===== src/rtl/watches_time_set.sv =====
// User time-entry stage: button conditioning, hour/minute setting FSM,
// apply strobe and blink phase for the display.
module watches_time_set #(
  parameter int unsigned CLK_FREQ    = 50,
  parameter int unsigned SIM         = 0,
  parameter int unsigned DEBOUNCE_MS = 20,
  parameter int unsigned TIMEOUT_S   = 10
) (
  input  logic       clk_i,
  input  logic       rst_n_i,
  input  logic       mode_btn_i,
  input  logic       inc_btn_i,
  input  logic [4:0] cur_hour_i,
  input  logic [5:0] cur_min_i,
  output logic [4:0] user_hour_o,
  output logic [5:0] user_min_o,
  output logic       user_time_val_o,
  output logic [1:0] set_mode_o,
  output logic       blink_o
);

  localparam int unsigned TICK_N   = (SIM != 0) ? CLK_FREQ : CLK_FREQ * 1000;
  localparam int unsigned PW       = $clog2(TICK_N + 1);
  localparam int unsigned DW       = $clog2(DEBOUNCE_MS + 1);
  localparam int unsigned TO_MS    = TIMEOUT_S * 1000;
  localparam int unsigned TW       = $clog2(TO_MS + 1);
  localparam int unsigned BLINK_MS = 500;
  localparam int unsigned BW       = $clog2(BLINK_MS + 1);
  localparam int unsigned NBTN     = 2;

  typedef enum logic [1:0] {
    S_IDLE     = 2'd0,
    S_SET_HOUR = 2'd1,
    S_SET_MIN  = 2'd2,
    S_APPLY    = 2'd3
  } state_t;

  // ---------------------------------------------------------------------------
  // Millisecond tick prescaler
  // ---------------------------------------------------------------------------
  logic [PW-1:0] r_presc;
  logic          w_ms_tick;

  assign w_ms_tick = (r_presc == PW'(TICK_N - 1));

  always_ff @(posedge clk_i or negedge rst_n_i) begin
    if (!rst_n_i) begin
      r_presc <= '0;
    end else if (w_ms_tick) begin
      r_presc <= '0;
    end else begin
      r_presc <= r_presc + PW'(1);
    end
  end

  // ---------------------------------------------------------------------------
  // Button synchronizers, debouncers and press detectors (bit 0 mode, bit 1 inc)
  // ---------------------------------------------------------------------------
  logic [NBTN-1:0] w_btn;
  logic [NBTN-1:0] r_sync1;
  logic [NBTN-1:0] r_sync2;
  logic [NBTN-1:0] r_db;
  logic [NBTN-1:0] r_db_d;
  logic [NBTN-1:0] r_arm;
  logic [DW-1:0]   r_dcnt [NBTN];
  logic [NBTN-1:0] w_press;
  logic            w_mode_p;
  logic            w_inc_p;

  assign w_btn = {inc_btn_i, mode_btn_i};

  // A button held through reset must be seen released before it can press.
  always_ff @(posedge clk_i or negedge rst_n_i) begin
    if (!rst_n_i) begin
      r_sync1 <= '0;
      r_sync2 <= '0;
      r_db    <= '0;
      r_db_d  <= '0;
      r_arm   <= '0;
      for (int i = 0; i < int'(NBTN); i++) begin
        r_dcnt[i] <= '0;
      end
    end else begin
      r_sync1 <= w_btn;
      r_sync2 <= r_sync1;
      r_db_d  <= r_db;
      for (int i = 0; i < int'(NBTN); i++) begin
        if (r_sync2[i] == r_db[i]) begin
          r_dcnt[i] <= '0;
        end else if (w_ms_tick) begin
          if (r_dcnt[i] == DW'(DEBOUNCE_MS - 1)) begin
            r_db[i]   <= r_sync2[i];
            r_dcnt[i] <= '0;
          end else begin
            r_dcnt[i] <= r_dcnt[i] + DW'(1);
          end
        end
        if (w_ms_tick && !r_sync2[i] && !r_db[i]) begin
          r_arm[i] <= 1'b1;
        end
      end
    end
  end

  assign w_press  = r_db & ~r_db_d & r_arm;
  assign w_mode_p = w_press[0];
  assign w_inc_p  = w_press[1];

  // ---------------------------------------------------------------------------
  // Setting FSM: state register
  // ---------------------------------------------------------------------------
  state_t r_state;
  state_t w_state_nxt;

  always_ff @(posedge clk_i or negedge rst_n_i) begin
    if (!rst_n_i) begin
      r_state <= S_IDLE;
    end else begin
      r_state <= w_state_nxt;
    end
  end

  // ---------------------------------------------------------------------------
  // Setting FSM: next state, edit values, timeout and blink
  // ---------------------------------------------------------------------------
  logic [4:0]    r_hour;
  logic [5:0]    r_min;
  logic          r_val;
  logic [1:0]    r_set_mode;
  logic          r_blink;
  logic [TW-1:0] r_to_cnt;
  logic [BW-1:0] r_bl_cnt;

  logic [4:0]    w_hour_nxt;
  logic [5:0]    w_min_nxt;
  logic          w_val_nxt;
  logic [1:0]    w_set_mode_nxt;
  logic          w_blink_nxt;
  logic [TW-1:0] w_to_nxt;
  logic [BW-1:0] w_bl_nxt;
  logic          w_to_hit;
  logic          w_editing;

  always_comb begin
    w_state_nxt    = r_state;
    w_hour_nxt     = r_hour;
    w_min_nxt      = r_min;
    w_to_nxt       = r_to_cnt;
    w_bl_nxt       = r_bl_cnt;
    w_blink_nxt    = r_blink;
    w_val_nxt      = 1'b0;
    w_set_mode_nxt = 2'd0;
    w_editing      = (r_state == S_SET_HOUR) || (r_state == S_SET_MIN);
    w_to_hit       = w_ms_tick && (r_to_cnt == TW'(TO_MS - 1));

    // Inactivity timer and blink phase only run while editing
    if (w_editing) begin
      if (w_mode_p || w_inc_p) begin
        w_to_nxt = '0;
      end else if (w_ms_tick) begin
        w_to_nxt = r_to_cnt + TW'(1);
      end
      if (w_ms_tick) begin
        if (r_bl_cnt == BW'(BLINK_MS - 1)) begin
          w_bl_nxt    = '0;
          w_blink_nxt = ~r_blink;
        end else begin
          w_bl_nxt = r_bl_cnt + BW'(1);
        end
      end
    end

    case (r_state)
      S_IDLE: begin
        if (w_mode_p) begin
          w_hour_nxt  = cur_hour_i;
          w_min_nxt   = cur_min_i;
          w_state_nxt = S_SET_HOUR;
        end
      end
      S_SET_HOUR: begin
        if (w_mode_p) begin
          w_state_nxt = S_SET_MIN;
        end else if (w_inc_p) begin
          w_hour_nxt = (r_hour == 5'd23) ? 5'd0 : r_hour + 5'd1;
        end else if (w_to_hit) begin
          w_state_nxt = S_IDLE;
        end
      end
      S_SET_MIN: begin
        if (w_mode_p) begin
          w_state_nxt = S_APPLY;
        end else if (w_inc_p) begin
          w_min_nxt = (r_min == 6'd59) ? 6'd0 : r_min + 6'd1;
        end else if (w_to_hit) begin
          w_state_nxt = S_IDLE;
        end
      end
      default: begin
        w_state_nxt = S_IDLE;
      end
    endcase

    // Outputs are registered from the next state so they track the FSM exactly
    case (w_state_nxt)
      S_SET_HOUR: w_set_mode_nxt = 2'd1;
      S_SET_MIN:  w_set_mode_nxt = 2'd2;
      default:    w_set_mode_nxt = 2'd0;
    endcase
    w_val_nxt = (w_state_nxt == S_APPLY);

    if ((w_state_nxt == S_IDLE) || (w_state_nxt == S_APPLY)) begin
      w_to_nxt    = '0;
      w_bl_nxt    = '0;
      w_blink_nxt = 1'b0;
    end
  end

  always_ff @(posedge clk_i or negedge rst_n_i) begin
    if (!rst_n_i) begin
      r_hour     <= '0;
      r_min      <= '0;
      r_val      <= 1'b0;
      r_set_mode <= '0;
      r_blink    <= 1'b0;
      r_to_cnt   <= '0;
      r_bl_cnt   <= '0;
    end else begin
      r_hour     <= w_hour_nxt;
      r_min      <= w_min_nxt;
      r_val      <= w_val_nxt;
      r_set_mode <= w_set_mode_nxt;
      r_blink    <= w_blink_nxt;
      r_to_cnt   <= w_to_nxt;
      r_bl_cnt   <= w_bl_nxt;
    end
  end

  assign user_hour_o     = r_hour;
  assign user_min_o      = r_min;
  assign user_time_val_o = r_val;
  assign set_mode_o      = r_set_mode;
  assign blink_o         = r_blink;

endmodule


===== config.mk =====
export PLATFORM = asap7
export DESIGN_NAME = watches_time_set
export DESIGN_NICKNAME = d
export VERILOG_FILES = /design/src/rtl/watches_time_set.sv
export SDC_FILE = /design/constraint.sdc
export NUM_CORES = 1
export LEC_CHECK = 0
export ABC_AREA = 1
export BUFFER_PORTS_ARGS = -buffer_cell BUFx2_ASAP7_75t_R
export CORE_UTILIZATION = 45
export CORNER = WC
export DETAILED_ROUTE_END_ITERATION = 7
export HOLD_SLACK_MARGIN = 12.0
export SLEW_MARGIN = 25
export SYNTH_ARGS = -nofsm -noshare
export SYNTH_HDL_FRONTEND = slang
export SYNTH_SLANG_ARGS = --single-unit
export TNS_END_PERCENT = 30

===== constraint.sdc =====
# times in ps, capacitances in fF
create_clock -name clk_i -period 1532 [get_ports clk_i]
set_input_delay 306.4 -clock clk_i [delete_from_list [all_inputs] [get_ports clk_i]]
set_output_delay 306.4 -clock clk_i [all_outputs]
set_load 1 [all_outputs]

==> PnR_summary.wiki, run 1 <==
{| class="wikitable"
! Metric !! Value
|-
| Status || finished clean
|-
| Layout Skew || 6.077 ps
|-
| Number of global-route vias before repair || 4101
|-
| Max stage delay cell, worst path || BUFx2_ASAP7_75t_R
|-
| Post-layout minimum cycle time || 660.4 ps
|-
| Global router's overall resource usage || 6.785%
|-
| Worst setup slack before clock tree synthesis || 871.3 ps
|-
| Stages on worst setup path || 12
|-
| LEAKAGE || 841.4 nW
|-
| Maximum buffer depth of the clock tree || 2
|-
| Number of hold violations in the final report || 0
|-
| Pins over their slew limit || 0
|-
| Setup repair bufs after CTS || 0
|-
| Cell Count, Final, Fillers Out || 702
|-
| Count of cells resized by post-cts repair || 0
|-
| Max-Cap Viols || 0
|-
| Synth top area share || 41.24%
|-
| Kind of start point of the critical path || flop
|-
| # setup viols final || 0
|-
| Fraction of the cycle the final worst path needs || 43.11%
|-
| Portion of the post-synthesis area used by sequential elements || 41.24%
|-
| Power Total || 59.39 uW
|-
| Synthesized-area fraction occupied by xor and xnor cells || 7.346%
|-
| Final weighted congestion in routability-driven placement || 0.5615
|-
| Number of design rule violations left after detail routing || 0
|-
| Pin count of the biggest net entering global routing || 43
|-
| Clock edge transition at the registers on the reported setup and hold paths || 35 ps
|-
| Total routed wirelength || 1099 um
|-
| Leading area contributor after synthesis || DFFASRHQNx1_ASAP7_75t_R
|-
| Arrival time of data at the critical path endpoint || 723 ps
|-
| Fraction of layout instances using a drive strength above 1 || 24.51%
|-
| Number of CTS-inserted buffers || 9
|-
| DRT Pass-1 Iters || 3
|-
| Signed area change from the synthesized netlist to the final layout || 12.83%
|-
| Final worst setup slack || 871.6 ps
|-
| First DRT Iteration DRCs || 117
|-
| Final Instance Area || 78.83 um2
|-
| Arithmetic-cell share of the synthesized area counting full adders, half adders and majority gates || 0%
|-
| Largest vdd supply drop || 0.0003246 V
|-
| Post-Syn Area per Cell || 0.1406 um2
|-
| Count of synthesis-stage warnings from yosys || 1
|-
| Antenna viol nets, final || 0
|-
| Number of synthesized register bits || 76
|-
| Overall overflow remaining after global route || 0
|-
| Placeable core area || 150.9 um2
|-
| Worst min path class || reg2reg
|-
| Post-DP HPWL || 825.1 um
|-
| Chip Height || 14.46 um
|-
| Library cells used by synthesis || 39
|-
| Worst-skew pair later-pin latency || 93 ps
|-
| Simple-gate share of the synthesized area || 31.20%
|-
| Transition time at the pin with the least slew margin || 216.8 ps
|-
| Cells traversed along the worst timing path || INVx1 > NOR2x1 > NAND3x1 > NOR3x1 > NAND2x1 > OAI21x1 > NOR2x2 > OAI21x1 > OAI21x1 > BUFx2 > NAND2x1 > NAND2x1
|-
| Core Util, Final || 52.24%
|-
| Area fraction in compound gates after synthesis || 12.79%
|-
| Total instance count after detailed placement || 686
|-
| Maximum fanout encountered on the critical timing path || 14
|-
| Hold buffer count at cts || 0
|-
| CTS tree || done
|-
| Vias || 4270
|-
| Critical path capture point type || flop
|-
| PD cells || 753.3 nW/um2
|-
| Summed negative setup slack over all endpoints || 0 ps
|-
| Ratio of routed vias to standard cells || 6.083
|-
| CP max stage delay || 110 ps
|-
| Cell at the root of the clock tree || BUFx4_ASAP7_75t_R
|-
| Post-DP Area || 77.19 um2
|-
| Kind of cell adding the most delay to the critical path || simple AND/OR/NAND/NOR gates
|-
| Final #Nets || 622
|-
| RSZ-0062 raised after global routing || no
|-
| Combinational family with the most area after synthesis || simple AND/OR/NAND/NOR gates
|-
| Fill count || 817
|-
| Top cells by area in the synthesized netlist || DFFASRHQNx1_ASAP7_75t_R 41%, NAND2x1_ASAP7_75t_R 8.0%, XOR2x2_ASAP7_75t_R 6.9%, NOR2x1_ASAP7_75t_R 6.6%, INVx1_ASAP7_75t_R 4.9%
|-
| Number of H-tree levels || 3
|-
| Num ports || 30
|-
| Critical path buffers and inverters || 2
|-
| Path depth of the worst reg2reg path || 12
|-
| Wire length of the first global-routing pass || 1852 um
|-
| Count of clock tree sinks || 76
|-
| Post-route worst hold slack || 62.17 ps
|-
| Synthesized instance count || 497
|-
| Required @ worst endpoint || 1595 ps
|-
| Kind of critical path || reg2reg
|-
| Count of buffers inserted at the top-level ports || 29
|-
| Core Rows || 45
|-
| Initial core utilization || 46.30%
|-
| Post-Syn Area || 69.87 um2
|-
| Peak clock frequency supported by timing || 1.514 GHz
|-
| Horizontal extent of the die || 14.46 um
|-
| Die area || 209.1 um2
|-
| Worst hold path depth || 1
|-
| Max_slew headroom || 32.25%
|-
| Number of inserted diodes || 0
|-
| Avg WL per Cell || 1.566 um
|}
==> cell usage after synthesis <==
cell type                instances
INVx1_ASAP7_75t_R               78
DFFASRHQNx1_ASAP7_75t_R         76
NAND2x1_ASAP7_75t_R             64
NOR2x1_ASAP7_75t_R              53
XOR2x2_ASAP7_75t_R              30
AO21x1_ASAP7_75t_R              24
NAND2x2_ASAP7_75t_R             23
AND3x1_ASAP7_75t_R              21
OAI21x1_ASAP7_75t_R             21
AND2x2_ASAP7_75t_R              15
OA21x2_ASAP7_75t_R              12
AOI21x1_ASAP7_75t_R             11
OR3x1_ASAP7_75t_R                8
NAND3x1_ASAP7_75t_R              6
NOR3x1_ASAP7_75t_R               6
NOR2x2_ASAP7_75t_R               5
AO22x1_ASAP7_75t_R               3
AO32x1_ASAP7_75t_R               3
BUFx2_ASAP7_75t_R                3
INVx2_ASAP7_75t_R                3
INVx4_ASAP7_75t_R                3
NAND3x2_ASAP7_75t_R              3
OR4x1_ASAP7_75t_R                3
AND5x1_ASAP7_75t_R               2
AOI221x1_ASAP7_75t_R             2
AOI22x1_ASAP7_75t_R              2
BUFx3_ASAP7_75t_R                2
BUFx6f_ASAP7_75t_R               2
OR2x2_ASAP7_75t_R                2
XNOR2x2_ASAP7_75t_R              2
AO221x1_ASAP7_75t_R              1
AOI211x1_ASAP7_75t_R             1
BUFx12f_ASAP7_75t_R              1
BUFx8_ASAP7_75t_R                1
INVx3_ASAP7_75t_R                1
INVx5_ASAP7_75t_R                1
OA211x2_ASAP7_75t_R              1
OR5x1_ASAP7_75t_R                1
TIEHIx1_ASAP7_75t_R              1
==> path summary, 6_finish.rpt <==
path | startpoint | end | slack, ps
worst max-delay path | r_presc[11]$_DFF_PN0_ | r_to_cnt[0]$_DFFE_PN0P_ | 872
min in group asynchronous | rst_n_i | user_min_o[5]$_DFFE_PN0P_ | 240
worst max register to register | r_presc[11]$_DFF_PN0_ | r_to_cnt[0]$_DFFE_PN0P_ | 872
worst min register to register | r_sync1[1]$_DFF_PN0_ | r_sync2[1]$_DFF_PN0_ | 62
worst min-delay path | r_sync1[1]$_DFF_PN0_ | r_sync2[1]$_DFF_PN0_ | 62
max in group asynchronous | rst_n_i | r_presc[14]$_DFF_PN0_ | 1115
==> kinds of logic after synthesis <==
logic type / Yosys count
flip-flops: 76
other: 1
XOR/XNOR: 32
buffers and inverters: 95
AND/OR/NAND/NOR: 212
AO/OA/AOI/OAI: 81
==> sequential cells by signal, indices dropped and copies added (netlist names), 5 cells and up <==
register	cells
r_bl_cnt	9
r_to_cnt	14
r_presc	16
user_hour_o	5
user_min_o	6
r_dcnt	10
==> layout make-up <==
type                    count  area, um2  share of cell area [%]
clock buffers              15      1.560                   1.979
clock inverters             1    0.07290                 0.09247
inverters                  86      4.024                   5.104
multi-input cells         325      35.87                   45.50
flip-flops and latches     76      28.81                   36.55
well taps                  90      2.624                   3.329
tie cells                  76      3.324                   4.217
repair buffers             33      2.552                   3.237
==> layout by cell type, fill, tap and decap left out, types with 6 or more instances in the layout <==
master | netlist | routed
NAND3x1_ASAP7_75t_R | 6 | 6
BUFx2_ASAP7_75t_R | 3 | 33
TIEHIx1_ASAP7_75t_R | 1 | 76
OAI21x1_ASAP7_75t_R | 21 | 21
AOI21x1_ASAP7_75t_R | 11 | 11
AND3x1_ASAP7_75t_R | 21 | 21
AND2x2_ASAP7_75t_R | 15 | 15
BUFx4_ASAP7_75t_R | 0 | 9
XOR2x2_ASAP7_75t_R | 30 | 30
NAND2x2_ASAP7_75t_R | 23 | 23
INVx1_ASAP7_75t_R | 78 | 78
OA21x2_ASAP7_75t_R | 12 | 12
DFFASRHQNx1_ASAP7_75t_R | 76 | 76
NAND2x1_ASAP7_75t_R | 64 | 64
NOR3x1_ASAP7_75t_R | 6 | 6
NOR2x1_ASAP7_75t_R | 53 | 53
OR3x1_ASAP7_75t_R | 8 | 8
AO21x1_ASAP7_75t_R | 24 | 24
==> report_power, final <==
part	leakage [nW]	total, mW	switching [mW]	internal, mW
Combinational	670	0.00391	0.00240	0.000833
Sequential	145	0.0266	0.0000847	0.0263
Clock	26.3	0.0289	0.0150	0.0138
==> per-layer routing <==
| layer | wire length (um) | GRT usage [%] |
|---|---|---|
| M4 | 40 | 1.490 |
| M2 | 458 | 15.30 |
| M7 | 0 | 0 |
| M5 | 37 | 2.829 |
| M3 | 562 | 13.59 |
| M6 | 0 | 0 |
Power figures use the tool's default switching activity.
==> run 2: changes to the inputs <==
Settings changed: PLACE_DENSITY from default to 0.66.
Clock period 1532 ps to 600 ps, I/O delays scaled along.
==> PnR_summary.wiki, run 2 (synthesis gave the netlist of run 1 again) <==
{| class="wikitable"
! Metric !! Value
|-
| Chip Height || 14.46 um
|-
| Die area || 209.1 um2
|-
| Count of buffers inserted at the top-level ports || 29
|-
| Cell at the root of the clock tree || BUFx4_ASAP7_75t_R
|-
| First DRT Iteration DRCs || 95
|-
| Power Total || 152.8 uW
|-
| Initial core utilization || 46.30%
|-
| Core Rows || 45
|-
| Number of H-tree levels || 3
|-
| Summed negative setup slack over all endpoints || 0 ps
|-
| Clock edge transition at the registers on the reported setup and hold paths || 36 ps
|-
| Max-Cap Viols || 0
|-
| Number of design rule violations left after detail routing || 0
|-
| Post-DP Area || 78.37 um2
|-
| Number of inserted diodes || 0
|-
| Antenna viol nets, final || 0
|-
| Worst-skew pair later-pin latency || 95 ps
|-
| Most frequent cells in the layout || 78 x INVx1_ASAP7_75t_R, 76 x DFFASRHQNx1_ASAP7_75t_R, 76 x TIEHIx1_ASAP7_75t_R
|-
| Fill count || 834
|-
| Number of global-route vias before repair || 4217
|-
| Hold buffer count at cts || 0
|-
| Max reg flops || 16
|-
| Required @ worst endpoint || 687 ps
|-
| Number of CTS-inserted buffers || 9
|-
| Most common cell after layout, fill and taps aside || INVx1_ASAP7_75t_R
|-
| Vias || 4364
|-
| Max_slew headroom || 41.83%
|-
| Final weighted congestion in routability-driven placement || 0.5756
|-
| Kind of critical path || reg2reg
|-
| LEAKAGE || 892.0 nW
|-
| Kind of start point of the critical path || flop
|-
| Regs by FF count || r_presc (16), r_to_cnt (14), r_dcnt (10)
|-
| RSZ-0062 raised after global routing || yes
|-
| Horizontal extent of the die || 14.46 um
|-
| Layout Skew || 7.996 ps
|-
| DRT Pass-1 Iters || 3
|-
| Overall overflow remaining after global route || 0
|-
| # setup viols final || 0
|-
| Post-DP HPWL || 837.5 um
|-
| Signed area change from the synthesized netlist to the final layout || 15.07%
|-
| Critical path capture point type || flop
|-
| Avg WL per Cell || 1.536 um
|-
| Placeable core area || 150.9 um2
|-
| Maximum buffer depth of the clock tree || 2
|-
| Final #Nets || 640
|-
| Ratio of routed vias to standard cells || 6.061
|-
| Final Instance Area || 80.39 um2
|-
| Num ports || 30
|-
| Transition time at the pin with the least slew margin || 186.2 ps
|-
| Register containing the most flip-flops in the final layout || r_presc
|-
| Arrival time of data at the critical path endpoint || 662 ps
|-
| Status || finished clean
|-
| Maximum fanout encountered on the critical timing path || 7
|-
| Fraction of layout instances using a drive strength above 1 || 26.83%
|-
| PD cells || 1900 nW/um2
|-
| Total routed wirelength || 1106 um
|-
| Number of hold violations in the final report || 0
|-
| Register-to-Register Setup Slack || 24 ps
|-
| Wire length of the first global-routing pass || 1917 um
|-
| CTS tree || done
|-
| Post-layout minimum cycle time || 575.5 ps
|-
| Pins over their slew limit || 0
|-
| Fraction of the cycle the final worst path needs || 95.92%
|-
| Cell Count, Final, Fillers Out || 720
|-
| Global router's overall resource usage || 6.886%
|-
| Peak clock frequency supported by timing || 1.738 GHz
|-
| Largest vdd supply drop || 0.0008050 V
|-
| Pin count of the biggest net entering global routing || 40
|-
| Worst min path class || in2reg
|-
| Total instance count after detailed placement || 700
|-
| Count of clock tree sinks || 76
|}
==> run 2: path summary, 6_finish.rpt <==
check | from | end | cells after the start
max | r_presc[0]$_DFF_PN0_ | r_to_cnt[0]$_DFFE_PN0P_ | 13
min | mode_btn_i | r_sync1[0]$_DFF_PN0_ | 1
max reg2reg | r_presc[0]$_DFF_PN0_ | r_to_cnt[0]$_DFFE_PN0P_ | 13
min reg2reg | r_sync1[1]$_DFF_PN0_ | r_sync2[1]$_DFF_PN0_ | 1
max in group asynchronous | rst_n_i | r_presc[9]$_DFF_PN0_ | 2
min in group asynchronous | rst_n_i | user_hour_o[2]$_DFFE_PN0P_ | 1
==> run 2: what timing repair did <==
action	CTS	global route
gates resized for setup	0	1
setup buffers	0	4
hold endpoints to repair	0	0
endpoints found under the setup margin	0	17
==> run 2: through the flow <==
step                hold slack, ps  utilization, %  setup WS, ps
floorplan                    67.23               -         42.07
global placement             67.97           51.93         18.85
detailed placement           68.80           51.93         17.93
CTS                          18.98           53.05         12.70
global route                 13.60           53.28       -0.8296
finish                       23.12           53.28         24.50
==> run 2: area by class of cell <==
class                   count  area, um2  share of cell area, %
clock inverters             5     0.4228                 0.5259
clock buffers              11      1.268                  1.578
inverters                  86      4.024                  5.005
multi-input cells         325      35.88                  44.63
flip-flops and latches     76      28.81                  35.84
well taps                  90      2.624                  3.264
repair buffers             51      4.039                  5.024
tie cells                  76      3.324                  4.135
==> run 2: critical path, cell delays in order (launching register included) <==
cell	delay [ps]
DFFASRHQNx1_ASAP7_75t_R	114
NOR2x2_ASAP7_75t_R	38
NAND3x2_ASAP7_75t_R	40
INVx4_ASAP7_75t_R	23
NAND3x2_ASAP7_75t_R	40
NOR2x1_ASAP7_75t_R	37
OAI21x1_ASAP7_75t_R	36
BUFx2_ASAP7_75t_R	48
NOR2x2_ASAP7_75t_R	23
OAI21x1_ASAP7_75t_R	35
OAI21x1_ASAP7_75t_R	41
BUFx6f_ASAP7_75t_R	49
NAND2x1_ASAP7_75t_R	23
NAND2x1_ASAP7_75t_R	15
==> run 2: layer usage <==
metal  part of all wire, %  vias to the layer above  wire length, um  track usage, %
M1                       -                     1735                -               -
M2                      40                     2474              440           15.17
M3                      53                      135              582           14.53
M4                     5.4                       20               60           1.584
M5                     2.1                        0               23           2.181
M6                       0                        0                0               0
M7                       0                        -                0               0
==> run 2: power breakdown <==
part	internal, mW	switching, mW	leakage, nW
combinational	0.00218	0.00617	718
sequential	0.0671	0.000231	145
clock	0.0331	0.0430	28.2
total	0.102	0.0494	892
==> run 3: changes to the inputs <==
Settings changed: CORE_UTILIZATION 45 to 40, CTS_CLUSTER_DIAMETER from default to 25, CTS_CLUSTER_SIZE from default to 30, PLACE_DENSITY 0.66 to default.
==> PnR_summary.wiki, run 3 (synthesis gave the netlist of run 1 again) <==
{| class="wikitable"
! Metric !! Value
|-
| Transition time at the pin with the least slew margin || 215.8 ps
|-
| Highest metal layer used by the detailed router || M5
|-
| Stages on worst setup path || 12
|-
| Avg WL per Cell || 1.559 um
|-
| Routed M3 length || 583 um
|-
| Setup repair bufs after CTS || 0
|-
| Max_slew headroom || 32.56%
|-
| Pins over their slew limit || 0
|-
| Wire length of the first global-routing pass || 1907 um
|-
| Number of H-tree levels || 3
|-
| Count of clock tree sinks || 76
|-
| Worst setup slack before clock tree synthesis || 24.91 ps
|-
| Chip Height || 15.22 um
|-
| Kind of cell adding the most delay to the critical path || simple AND/OR/NAND/NOR gates
|-
| RSZ-0062 raised after global routing || no
|-
| Arrival time of data at the critical path endpoint || 635 ps
|-
| Most frequent cells in the layout || 78 x INVx1_ASAP7_75t_R, 76 x DFFASRHQNx1_ASAP7_75t_R, 76 x TIEHIx1_ASAP7_75t_R
|-
| Fraction of the cycle the final worst path needs || 94.99%
|-
| Max-Cap Viols || 0
|-
| Critical path capture point type || flop
|-
| Max stage delay cell, worst path || DFFASRHQNx1_ASAP7_75t_R
|-
| Signed area change from the synthesized netlist to the final layout || 15.55%
|-
| Global router's overall resource usage || 6.277%
|-
| Cell at the root of the clock tree || BUFx4_ASAP7_75t_R
|-
| Fraction of layout instances using a drive strength above 1 || 26.55%
|-
| Antenna viol nets, final || 0
|-
| Maximum buffer depth of the clock tree || 2
|-
| Peak clock frequency supported by timing || 1.755 GHz
|-
| Number of global-route vias before repair || 4280
|-
| Maximum fanout encountered on the critical timing path || 14
|-
| Post-route worst hold slack || 23.42 ps
|-
| LEAKAGE || 891.7 nW
|-
| Kind of critical path || reg2reg
|-
| Count of cells resized by post-cts repair || 0
|-
| Sequential share of power || 41.5%
|-
| Design internal power || 114.6 uW
|-
| Total M4 wirelength after detailed routing || 64 um
|-
| Startpoint of the most critical setup path || r_db[0]$_DFFE_PN0P_
|-
| Horizontal extent of the die || 15.22 um
|-
| Hold buffer count at cts || 0
|-
| # setup viols final || 0
|-
| Largest vdd supply drop || 0.0008802 V
|-
| Endpoint of the worst hold path || r_sync1[0]$_DFF_PN0_
|-
| DRT Pass-1 Iters || 3
|-
| Critical path buffers and inverters || 4
|-
| Net switching power || 47.38 uW
|-
| Startpoint of the lowest-slack register-to-register path || r_db[0]$_DFFE_PN0P_
|-
| Register containing the most flip-flops in the final layout || r_presc
|-
| Number of design rule violations left after detail routing || 0
|-
| Required @ worst endpoint || 665 ps
|-
| Worst hold path depth || 1
|-
| Max reg flops || 16
|-
| CP max stage delay || 112 ps
|-
| Summed negative setup slack over all endpoints || 0 ps
|-
| Number of inserted diodes || 0
|-
| Switching portion of total power || 29.09%
|-
| Initial core utilization || 40.92%
|-
| Post-layout minimum cycle time || 569.9 ps
|-
| Cells traversed along the worst timing path || INVx2 > AND3x1 > NOR2x1 > INVx1 > OAI21x1 > BUFx2 > NAND2x1 > AOI21x1 > AOI21x1 > BUFx3 > NAND2x1 > NAND2x2
|-
| Ratio of routed vias to standard cells || 6.006
|-
| Final worst setup slack || 30.08 ps
|-
| Fill count || 878
|-
| Endpoint of the most critical register-to-register path || r_to_cnt[13]$_DFFE_PN0P_
|-
| Placeable core area || 170.8 um2
|-
| Path depth of the worst reg2reg path || 12
|-
| Count of buffers inserted at the top-level ports || 29
|-
| Vias || 4354
|-
| Clock edge transition at the registers on the reported setup and hold paths || 36 ps
|-
| Number of CTS-inserted buffers || 9
|-
| Total routed wirelength || 1130 um
|-
| Worst-skew pair later-pin latency || 95 ps
|-
| Worst min path class || in2reg
|-
| First DRT Iteration DRCs || 94
|-
| Hold wc startpoint || mode_btn_i
|-
| Final weighted congestion in routability-driven placement || 0.5383
|-
| Pin count of the biggest net entering global routing || 45
|-
| Register-to-Register Setup Slack || 30 ps
|-
| Wl on M2 || 461 um
|-
| PD cells || 2018 nW/um2
|-
| Layout Skew || 7.020 ps
|-
| Overall overflow remaining after global route || 0
|-
| Power Total || 162.9 uW
|-
| Kind of start point of the critical path || flop
|-
| Post-DP HPWL || 844 um
|-
| Core Rows || 48
|-
| Clock network fraction of design power || 52.9%
|-
| Most common cell after layout, fill and taps aside || INVx1_ASAP7_75t_R
|-
| Final Instance Area || 80.73 um2
|-
| Status || finished clean
|-
| Number of hold violations in the final report || 0
|-
| Post-DP Area || 78.50 um2
|-
| CTS tree || done
|-
| Logic pwr share || 5.6%
|-
| Final #Nets || 639
|-
| Regs by FF count || r_presc (16), r_to_cnt (14), r_dcnt (10)
|-
| Num ports || 30
|-
| Die area || 231.5 um2
|}
-- run 3: worst max-delay path by stage --
stage,end,slack (ps)
after floorplan,r_bl_cnt[3]$_DFFE_PN0P_,42
after global placement,r_bl_cnt[6]$_DFFE_PN0P_,29
after detailed placement,r_bl_cnt[8]$_DFFE_PN0P_,25
after CTS,r_bl_cnt[4]$_DFFE_PN0P_,24
after global routing,r_to_cnt[13]$_DFFE_PN0P_,6
final,r_to_cnt[13]$_DFFE_PN0P_,30
-- run 3: metrics by stage --
stage | cells | util, %
CTS | 722 | 47.13
global placement | 706 | 45.97
floorplan | 572 | -
detailed placement | 706 | 45.97
finish | 725 | 47.28
global route | 725 | 47.28
-- run 3: area by class of cell --
class | count | area (um2) | share of cell area, %
Clock buffer | 14 | 1.823 | 2.258
Clock inverter | 2 | 0.1604 | 0.1987
Inverter | 86 | 4.024 | 4.985
Multi-Input combinational cell | 325 | 35.87 | 44.43
Sequential cell | 76 | 28.81 | 35.69
Tap cell | 96 | 2.799 | 3.468
Tie cell | 76 | 3.324 | 4.118
Timing Repair Buffer | 50 | 3.922 | 4.858
-- run 3: per-layer routing --
| metal | GRT usage, % | vias to the layer above |
|---|---|---|
| M7 | 0 | - |
| M6 | 0 | 0 |
| M5 | 1.912 | 0 |
| M4 | 1.666 | 20 |
| M3 | 13.12 | 128 |
| M2 | 13.85 | 2474 |
| M1 | - | 1732 |
-- run 3: power by group through the flow --
| stage | clock [mW] | combinational [mW] | sequential [mW] |
|---|---|---|---|
| global placement | 0 | 0.00905 | 0.0697 |
| floorplan | 0 | 0.00506 | 0.0696 |
| detailed placement | 0 | 0.00906 | 0.0697 |
| global route | 0.0918 | 0.00987 | 0.0675 |
| finish | 0.0862 | 0.00912 | 0.0676 |
| CTS | 0.0880 | 0.00909 | 0.0675 |
